`config.mk`:
```
export PLATFORM = asap7
export DESIGN_NAME = pipe_stage
export DESIGN_NICKNAME = d
export VERILOG_FILES = /design/src/rtl/pipe_pkg.sv /design/src/rtl/flopenrc.sv /design/src/rtl/pipe_stage.sv
export SDC_FILE = /design/constraint.sdc
export NUM_CORES = 1
export LEC_CHECK = 0
export BUFFER_PORTS_ARGS = -buffer_cell BUFx2_ASAP7_75t_R
export CAP_MARGIN = 20
export CORE_ASPECT_RATIO = 1.75
export CORE_MARGIN = 1
export CORE_UTILIZATION = 35
export CORNER = BC
export DETAILED_ROUTE_END_ITERATION = 16
export SYNTH_ARGS = -nofsm -noshare
export SYNTH_HDL_FRONTEND = slang
export SYNTH_HIERARCHICAL = 1
export SYNTH_MINIMUM_KEEP_SIZE = 0
export SYNTH_SLANG_ARGS = --single-unit
```
`constraint.sdc`:
```
# times in ps, capacitances in fF
create_clock -name clk -period 349 [get_ports clk]
set_clock_uncertainty 5 [all_clocks]
set_input_delay 0 -clock clk [delete_from_list [all_inputs] [get_ports clk]]
set_output_delay 0 -clock clk [all_outputs]
set_load 2 [all_outputs]
```
`src/rtl/pipe_pkg.sv`:
```
// Shared types for the pipelined core: stage payload structs, the NOP
// encoding used to fill empty instruction slots, and the elastic-stage
// occupancy encoding.
package pipe_pkg;

  // addi x0, x0, 0
  localparam logic [31:0] NOP_INSTR = 32'h0000_0013;

  typedef struct packed {
    logic [31:0] instr;
    logic [31:0] pc;
    logic [31:0] pcplus4;
  } if_id_t;

  typedef struct packed {
    logic        reg_write;
    logic [1:0]  result_src;
    logic        mem_write;
    logic        jump;
    logic        branch;
    logic [2:0]  alu_ctrl;
    logic        alu_src;
    logic [31:0] rd1;
    logic [31:0] rd2;
    logic [31:0] pc;
    logic [4:0]  rs1;
    logic [4:0]  rs2;
    logic [4:0]  rd;
    logic [31:0] imm_ext;
    logic [31:0] pcplus4;
  } id_ex_t;

  typedef struct packed {
    logic        reg_write;
    logic [1:0]  result_src;
    logic        mem_write;
    logic [31:0] alu_result;
    logic [31:0] write_data;
    logic [4:0]  rd;
    logic [31:0] pcplus4;
  } ex_mem_t;

  typedef struct packed {
    logic        reg_write;
    logic [1:0]  result_src;
    logic [31:0] alu_result;
    logic [31:0] read_data;
    logic [4:0]  rd;
    logic [31:0] pcplus4;
  } mem_wb_t;

  // Reset/flush image for the IF/ID register: a NOP with zero PCs.
  localparam if_id_t IF_ID_RESET = '{instr: NOP_INSTR, pc: '0, pcplus4: '0};

  // Occupancy encoded as {main_v, skid_v}.
  typedef enum logic [1:0] {
    ST_EMPTY = 2'b00,
    ST_ONE   = 2'b10,
    ST_FULL  = 2'b11
  } skid_state_e;

endpackage

```
`src/rtl/flopenrc.sv`:
```
// Enabled register with asynchronous reset and synchronous clear, both
// returning to RESET_VAL. Clear wins over enable.
module flopenrc #(
  parameter int unsigned       WIDTH     = 32,
  parameter logic [WIDTH-1:0]  RESET_VAL = '0
) (
  input  logic             clk,
  input  logic             reset,
  input  logic             en,
  input  logic             clr,
  input  logic [WIDTH-1:0] d,
  output logic [WIDTH-1:0] q
);

  logic [WIDTH-1:0] q_d;
  logic [WIDTH-1:0] q_q;

  // Next value: clear, load, or hold.
  always_comb begin
    q_d = q_q;
    if (clr) begin
      q_d = RESET_VAL;
    end else if (en) begin
      q_d = d;
    end
  end

  // Storage with asynchronous reset to the reset image.
  always_ff @(posedge clk or posedge reset) begin
    if (reset) begin
      q_q <= RESET_VAL;
    end else begin
      q_q <= q_d;
    end
  end

  assign q = q_q;

endmodule

```
`src/rtl/pipe_stage.sv`:
```
// Elastic pipeline stage register with valid/ready handshake, synchronous
// flush, optional two-entry skid buffer (registered in_ready) and a
// saturating back-pressure counter for stall profiling.
module pipe_stage
  import pipe_pkg::*;
#(
  parameter int unsigned      WIDTH      = 32,
  parameter logic [WIDTH-1:0] RESET_DATA = '0,
  parameter bit               SKID       = 1'b1,
  parameter int unsigned      CNTW       = 16
) (
  input  logic             clk,
  input  logic             reset,
  input  logic             flush,
  input  logic             in_valid,
  output logic             in_ready,
  input  logic [WIDTH-1:0] in_data,
  output logic             out_valid,
  input  logic             out_ready,
  output logic [WIDTH-1:0] out_data,
  output logic [CNTW-1:0]  stall_cnt
);

  skid_state_e      state_q, state_d;
  logic             in_fire;
  logic             out_fire;
  logic             main_en;
  logic             skid_en;
  logic [WIDTH-1:0] main_d;
  logic [WIDTH-1:0] main_q;
  logic [WIDTH-1:0] skid_q;
  logic [CNTW-1:0]  stall_cnt_d;
  logic [CNTW-1:0]  stall_cnt_q;

  assign out_valid = (state_q == ST_ONE) || (state_q == ST_FULL);
  assign in_fire   = in_valid && in_ready;
  assign out_fire  = out_valid && out_ready;

  // Occupancy register.
  always_ff @(posedge clk or posedge reset) begin
    if (reset) begin
      state_q <= ST_EMPTY;
    end else begin
      state_q <= state_d;
    end
  end

  // Next occupancy and data-path steering; flush overrides every event.
  // With SKID=0 in_ready forces out_fire whenever ONE accepts, so FULL is
  // unreachable and the same table serves both configurations.
  always_comb begin
    state_d = state_q;
    main_en = 1'b0;
    skid_en = 1'b0;
    main_d  = in_data;
    if (flush) begin
      state_d = ST_EMPTY;
    end else begin
      case (state_q)
        ST_EMPTY: begin
          if (in_fire) begin
            state_d = ST_ONE;
            main_en = 1'b1;
          end
        end
        ST_ONE: begin
          if (in_fire && out_fire) begin
            main_en = 1'b1;
          end else if (in_fire) begin
            state_d = ST_FULL;
            skid_en = 1'b1;
          end else if (out_fire) begin
            state_d = ST_EMPTY;
          end
        end
        ST_FULL: begin
          if (out_fire) begin
            state_d = ST_ONE;
            main_en = 1'b1;
            main_d  = skid_q;
          end
        end
        default: state_d = ST_EMPTY;
      endcase
    end
  end

  flopenrc #(
    .WIDTH    (WIDTH),
    .RESET_VAL(RESET_DATA)
  ) u_main (
    .clk  (clk),
    .reset(reset),
    .en   (main_en),
    .clr  (flush),
    .d    (main_d),
    .q    (main_q)
  );

  flopenrc #(
    .WIDTH    (WIDTH),
    .RESET_VAL(RESET_DATA)
  ) u_skid (
    .clk  (clk),
    .reset(reset),
    .en   (skid_en),
    .clr  (flush),
    .d    (in_data),
    .q    (skid_q)
  );

  // An emptied main entry keeps its old bits, so mask it to the reset image.
  assign out_data = out_valid ? main_q : RESET_DATA;

  generate
    if (SKID) begin : g_skid
      logic in_ready_d;
      logic in_ready_q;

      // Ready for next cycle: low only while the skid slot will be occupied.
      always_comb begin
        in_ready_d = (state_d != ST_FULL);
      end

      // Registered upstream ready.
      always_ff @(posedge clk or posedge reset) begin
        if (reset) begin
          in_ready_q <= 1'b1;
        end else begin
          in_ready_q <= in_ready_d;
        end
      end

      assign in_ready = in_ready_q;
    end else begin : g_noskid
      assign in_ready = !out_valid || out_ready;
    end
  endgenerate

  // Saturating count of back-pressured cycles; flush cycles are not counted.
  always_comb begin
    stall_cnt_d = stall_cnt_q;
    if (out_valid && !out_ready && !flush && (stall_cnt_q != '1)) begin
      stall_cnt_d = stall_cnt_q + CNTW'(1);
    end
  end

  // Stall counter register, cleared only by reset.
  always_ff @(posedge clk or posedge reset) begin
    if (reset) begin
      stall_cnt_q <= '0;
    end else begin
      stall_cnt_q <= stall_cnt_d;
    end
  end

  assign stall_cnt = stall_cnt_q;

endmodule

```
==> impl_metrics.csv, run 1 <==
group,metric,value,unit
timing,finalCritPeriodShare,75.2,%
cts,cts_max_path_buffers,2,
timing,setup_viol,0,
grt,grt_max_degree,66,
synthesis,synth_comb_area_leader,"simple AND/OR/NAND/NOR gates",
setup_path,arrival,291,ps
detailed_routing,route.detailed.drc,0,
cts,cts_made_buffers,9,
grt,grt_pass1_vias,5431,
timing,tightest_slew,214,ps
setup_path,rrSetupSlack,87,ps
grt,use_m2,13.6,%
synthesis,synthesis.area,73.5,um2
grt,grt_pass1_wl,2530,um
finish,seqCellArea,31.5,um2
placed_design,io_buffer_count,86,
detailed_routing,routed_wl,1500,um
synthesis,ys_ff_latch,83,
finish,nFillCells,1109,
pwr,peakVddDrop,2.32,mV
grt,grt_util_m4,2.07,%
hold_path,hold-path-endpoint,"u_main/q[31]",
timing,slew_viol_final,0,
die,initial_core_util,35.7,%
finish,diodes,0,
detailed_routing,wire_per_inst,1.52,um
cts,cts_tree,"built",
finish,area_delta_synth_final,30.1,%
timing,finalCriticalPeriod,262,ps
die,dieArea,274,um2
die,coreArea,206,um2
outcome,outcome,"completed",
grt,gr-total-overflow,0,
setup_path,reg2reg_to,"u_skid/q[4]",
die,row_count,70,
timing,rsz0062_at_grt,"no",
die,fp.dieW,13.0,um
finish,nets,882,
pwr,p_leak,52.5,nW
placed_design,gp_congestion,0.551,
synthesis,yosysUniqueCellTypes,26,
grt,grt_use_m3,15.8,%
timing,max_freq,3.81,GHz
cts,clkLatencyLatePin,48,ps
setup_path,timing.critical_path.required,377,ps
pwr,power.density,7890,nW/um2
synthesis,yosys.area_share.xor_xnor,2.56,%
finish,drive_above_1_share,45.9,%
synthesis,ys_seq_area_share,42.8,%
cts,root_buffer,"BUFx4",
setup_path,cp-startpoint,"state_q[1]",
setup_path,r2r_cells,7,
setup_path,setup.worst_path.end_class,"flop",
setup_path,rr_startpoint,"state_q[1]",
hold_path,hold_start,"in_data[31]",
grt,grt_use_total,6.98,%
detailed_routing,first_pass_iters,4,
setup_path,path_max_fanout,40,
synthesis,synth_compound_area_share,15.4,%
cts,cts-htree-levels,3,
hold_path,whs_path_depth,6,
placed_design,dp_hpwl,1030,um
hold_path,hold_path.class,"primary input to flop",
synthesis,netlist_instances,551,
detailed_routing,drt-initial-drc-count,22,
grt,grt_most_used_layer,"M3",
detailed_routing,num_vias,5251,
setup_path,start_kind,"flop",
detailed_routing,ant_nets,0,
synthesis,synthSimpleGateAreaFrac,27.8,%
synthesis,synthAdderAreaFrac,0,%
synthesis,yosys_warnings,34,
die,die_h,21.2,um
die,ios,87,
cts,cts_sinks,83,
pwr,finalPower,754,uW
cts,clk_pin_slew_worst_paths,20,ps
synthesis,avgSynthCellArea,0.133,um2
finish,multi_input_area,33.7,um2
job,maxCapViolCount,0,
cts,cts-resized-gates,0,
timing,finalSetupTns,0,ps
setup_path,path_class,"flop to flop",
timing,finalHoldViolations,0,
detailed_routing,vias_per_cell,5.31,
timing,relSlewSlack,33.1,%
-- critical path: stages (launching register included) --
cell and delay (ps):
DFFASRHQNx1 56, OR3x2 41, NOR2x2 39, BUFx6f 33
NAND2x1 11, BUFx2 17, AOI21x1 7, BUFx2 17
-- registers in the layout, summed over array words and instances (netlist names) --
register,count
in_ready,1
state_q,2
stall_cnt,16
u_main/q,32
u_skid/q,32
-- worst max-delay path by stage --
stage / to / slack [ps] / cells after the start
after detailed placement: u_main/q[2] / 108 / 6
after global placement: u_main/q[3] / 114 / 6
after global routing: u_skid/q[2] / 80 / 8
after CTS: u_skid/q[2] / 95 / 7
after floorplan: u_main/q[10] / 161 / 7
final: u_skid/q[4] / 87 / 7
-- Yosys cell counts --
| cell | instances | area [um2] |
|---|---|---|
| OA21x2 | 1 | 0.102 |
| OR3x1 | 5 | 0.437 |
| OR2x4 | 8 | 0.933 |
| AOI21x1 | 67 | 7.81 |
| AO21x1 | 34 | 2.97 |
| NOR2x1 | 6 | 0.525 |
| BUFx12f | 8 | 2.10 |
| DFFASRHQNx1 | 83 | 31.5 |
| OR2x2 | 56 | 4.90 |
| AOI211x1 | 1 | 0.175 |
| AND2x2 | 67 | 5.86 |
| TIEHIx1 | 3 | 0.131 |
| XNOR2x2 | 3 | 0.481 |
| INVx2 | 1 | 0.0583 |
| OR3x2 | 3 | 0.306 |
| BUFx2 | 9 | 0.656 |
| BUFx3 | 8 | 0.700 |
| AND3x1 | 4 | 0.350 |
| NAND2x1 | 65 | 5.69 |
| OR4x1 | 10 | 1.02 |
| BUFx6f | 6 | 0.875 |
| XNOR2x1 | 8 | 1.40 |
| OR4x2 | 1 | 0.117 |
| INVx1 | 89 | 3.89 |
| OAI21x1 | 2 | 0.233 |
| AND4x1 | 3 | 0.306 |
-- layout make-up --
| type | count | area share (%) |
|---|---|---|
| flip-flops and latches | 83 | 32.9 |
| repair buffers | 234 | 18.1 |
| multi-input cells | 344 | 35.2 |
| inverters | 90 | 4.13 |
| clock buffers | 12 | 1.40 |
| well taps | 140 | 4.27 |
| clock inverters | 2 | 0.153 |
| tie cells | 83 | 3.80 |
-- layout by cell type, fill, tap and decap left out, types with 8 or more instances in the layout --
master,instances
AO21x1,34
XNOR2x1,8
AND2x2,67
BUFx2,231
INVx1,89
OR2x4,8
OR2x2,56
OR4x1,10
DFFASRHQNx1,83
NAND2x1,65
AOI21x1,67
BUFx4,9
TIEHIx1,83
-- metrics by stage --
| stage | std cells | hold slack, ps | instance area [um2] | util [%] | setup slack (ps) |
|---|---|---|---|---|---|
| after global placement | 830 | 7.16 | 83.6 | 40.6 | 114 |
| after CTS | 988 | 0.196 | 95.6 | 46.4 | 95.5 |
| after detailed placement | 830 | 8.24 | 83.6 | 40.6 | 108 |
| after floorplan | 631 | -11.0 | 77.0 | - | 161 |
| final | 988 | 2.24 | 95.6 | 46.4 | 86.7 |
| after global routing | 988 | 0.927 | 95.6 | 46.4 | 80.3 |
-- metal layers --
metal | part of all wire, % | up-vias | wire length [um]
M7 | 0 | - | 0
M6 | 0 | 0 | 0
M3 | 55 | 187 | 831
M1 | - | 2168 | -
M5 | 2.9 | 0 | 44
M2 | 35 | 2850 | 529
M4 | 6.5 | 46 | 97
-- logic make-up after synthesis --
| family | after synthesis |
|---|---|
| and+or+nand+nor | 228 |
| DFF | 83 |
| buffers and inverters | 121 |
| other | 3 |
| xor gates and xnor gates | 11 |
| AOI/OAI and AO/OA | 105 |
-- report_power, final --
group / leakage [nW] / internal (mW) / switching, mW
sequential: 8.76 / 0.279 / 0.0371
combinational: 42.6 / 0.106 / 0.118
clock: 1.13 / 0.0940 / 0.119
-- timing repair --
action,in CTS,in global routing
setup buffers,0,0
endpoints found under the hold margin,90,0
hold buffers,144,0
endpoints found under the setup margin,0,0
No activity file was read; power rests on OpenSTA's default activity.
==> run 2: changes to the inputs <==
==> constraint.sdc (replaced) <==
# times in ps, capacitances in fF
create_clock -name clk -period 220 [get_ports clk]
set_clock_uncertainty 5 [all_clocks]
set_input_delay 0 -clock clk [delete_from_list [all_inputs] [get_ports clk]]
set_output_delay 0 -clock clk [all_outputs]
set_load 2 [all_outputs]
==> run 2 against run 1 <==
Net effect: power is 63% higher; worst setup slack got worse by 81 ps; hold slack improved by 0.15 ps; highest routed layer unchanged; sequential share of layout area decreased by 1.0 points; sequential power increased by 57%; core utilization up 1.5 points; critical path type unchanged; first-iteration DRC count rose to 3.9 times the previous value.
==> impl_metrics.csv, run 2 (same netlist as run 1, synthesis figures left out) <==
group,metric,value,unit
outcome,outcome,"completed",
timing,max_freq,4.66,GHz
detailed_routing,wire_per_inst,1.50,um
placed_design,dp_hpwl,1050,um
timing,finalCritPeriodShare,97.6,%
cts,cts_sinks,83,
die,row_count,70,
setup_path,timing.critical_path.required,252,ps
grt,grt_use_total,7.09,%
pwr,p_leak,54.7,nW
finish,instances_no_fill,1024,
timing,tightest_slew,120,ps
detailed_routing,routed_wl,1530,um
die,fp.dieW,13.0,um
detailed_routing,drt-m2-wl,546,um
finish,area_delta_synth_final,34.2,%
finish,mostFrequentLayoutCells,"BUFx2, INVx1, DFFASRHQNx1, TIEHIx1",
setup_path,path_max_fanout,34,
die,initial_core_util,35.7,%
detailed_routing,dr_wl_m3,822,um
placed_design,io_buffer_count,86,
detailed_routing,vias_per_cell,5.24,
timing,setup_viol,0,
cts,root_buffer,"BUFx4",
grt,grt_max_degree,35,
grt,gr-total-overflow,0,
setup_path,reg2reg_to,"u_skid/q[26]",
hold_path,hold_start,"in_data[27]",
finish,multi_input_area,33.7,um2
setup_path,arrival,246,ps
timing,finalHoldViolations,0,
grt,grt_pass1_wl,2580,um
detailed_routing,route.detailed.drc,0,
timing,slew_viol_final,0,
placed_design,gp_congestion,0.548,
die,dieArea,274,um2
die,die_h,21.2,um
setup_path,setup.worst_path.end_class,"flop",
finish,nets,916,
timing,relSlewSlack,62.5,%
setup_path,path_class,"flop to flop",
setup_path,r2r_cells,7,
finish,utilization,47.8,%
cts,cts_max_path_buffers,2,
pwr,peakVddDrop,4.23,mV
job,maxCapViolCount,0,
timing,layout_setup_ws,5.18,ps
hold_path,hold-path-endpoint,"u_main/q[27]",
finish,nFillCells,1122,
hold_path,whs_path_depth,6,
setup_path,rr_startpoint,"state_q[0]",
detailed_routing,num_vias,5363,
setup_path,rrSetupSlack,5,ps
die,ios,87,
cts,cts_made_buffers,9,
placed_design,post-place-ws,28.0,ps
timing,hold_ws,2.39,ps
detailed_routing,drt-initial-drc-count,85,
cts,clkLatencyLatePin,50,ps
pwr,power.density,12500,nW/um2
placed_design,dp.cells,839,
hold_path,hold_path.class,"primary input to flop",
timing,finalCriticalPeriod,215,ps
finish,final_common_cell,"BUFx2",
detailed_routing,ant_nets,0,
die,coreArea,206,um2
cts,cts-htree-levels,3,
grt,grt_pass1_vias,5574,
detailed_routing,wl_m4,103,um
setup_path,start_kind,"flop",
cts,clk_pin_slew_worst_paths,23,ps
detailed_routing,first_pass_iters,3,
timing,rsz0062_at_grt,"no",
timing,finalSetupTns,0,ps
finish,drive_above_1_share,48.1,%
finish,diodes,0,
cts,cts_tree,"built",
finish,seqCellArea,31.5,um2
-- run 2: changes by cell type in the layout (fill, tap and decap cells not counted), sizes merged --
cell	change
INV	+4
BUF	+31
CKINVDC	+1
-- run 2: per-stage QoR --
stage               area [um2]  power, mW
finish                    98.6       1.23
global route              98.6       1.28
CTS                       98.3       1.24
detailed placement        84.4      0.842
global placement          84.4      0.838
floorplan                 77.0      0.755
-- run 2: final cells by class --
cell class / instances / area share [%]
Tie cell: 83 / 3.68
Clock buffer: 9 / 0.931
Inverter: 90 / 4.01
Tap cell: 140 / 4.14
Sequential cell: 83 / 31.9
Timing Repair Buffer: 268 / 20.3
Clock inverter: 7 / 0.931
Multi-Input combinational cell: 344 / 34.1
-- run 2: worst max-delay path by stage --
stage	startpoint	end	depth (start not counted)
after global placement	stall_cnt[2]	stall_cnt[5]	4
after detailed placement	state_q[0]	u_main/q[4]	6
after CTS	state_q[1]	u_skid/q[3]	7
after floorplan	state_q[1]	u_main/q[10]	7
after global routing	state_q[0]	u_skid/q[22]	8
final	state_q[0]	u_skid/q[26]	7
-- run 2: per-layer routing --
| metal | share of wire, % | track usage [%] | vias up |
|---|---|---|---|
| M5 | 3.9 | 2.67 | 0 |
| M6 | 0 | 0 | 0 |
| M1 | - | - | 2236 |
| M7 | 0 | 0 | - |
| M2 | 36 | 14.2 | 2858 |
| M3 | 54 | 15.4 | 210 |
| M4 | 6.7 | 2.07 | 59 |
-- run 2: what timing repair did --
| action | CTS | global route |
|---|---|---|
| setup endpoints to repair | 0 | 14 |
| setup buffers | 0 | 2 |
| resized for setup | 0 | 4 |
| hold buffers | 166 | 1 |
| hold endpoints to repair | 124 | 1 |
-- run 2: critical path, cell delays in order, from the launching register on --
cell and delay, ps:
DFFASRHQNx1 53, INVx1 16, OR3x1 22, NOR2x2 12
BUFx6f 23, OR2x4 33, AOI21x1 8, BUFx2 17
-- run 2: power breakdown --
group / leakage, nW / internal, mW / total [mW] / switching, mW
sequential: 8.76 / 0.442 / 0.495 / 0.0531
clock: 1.24 / 0.124 / 0.357 / 0.232
combinational: 44.7 / 0.183 / 0.381 / 0.198
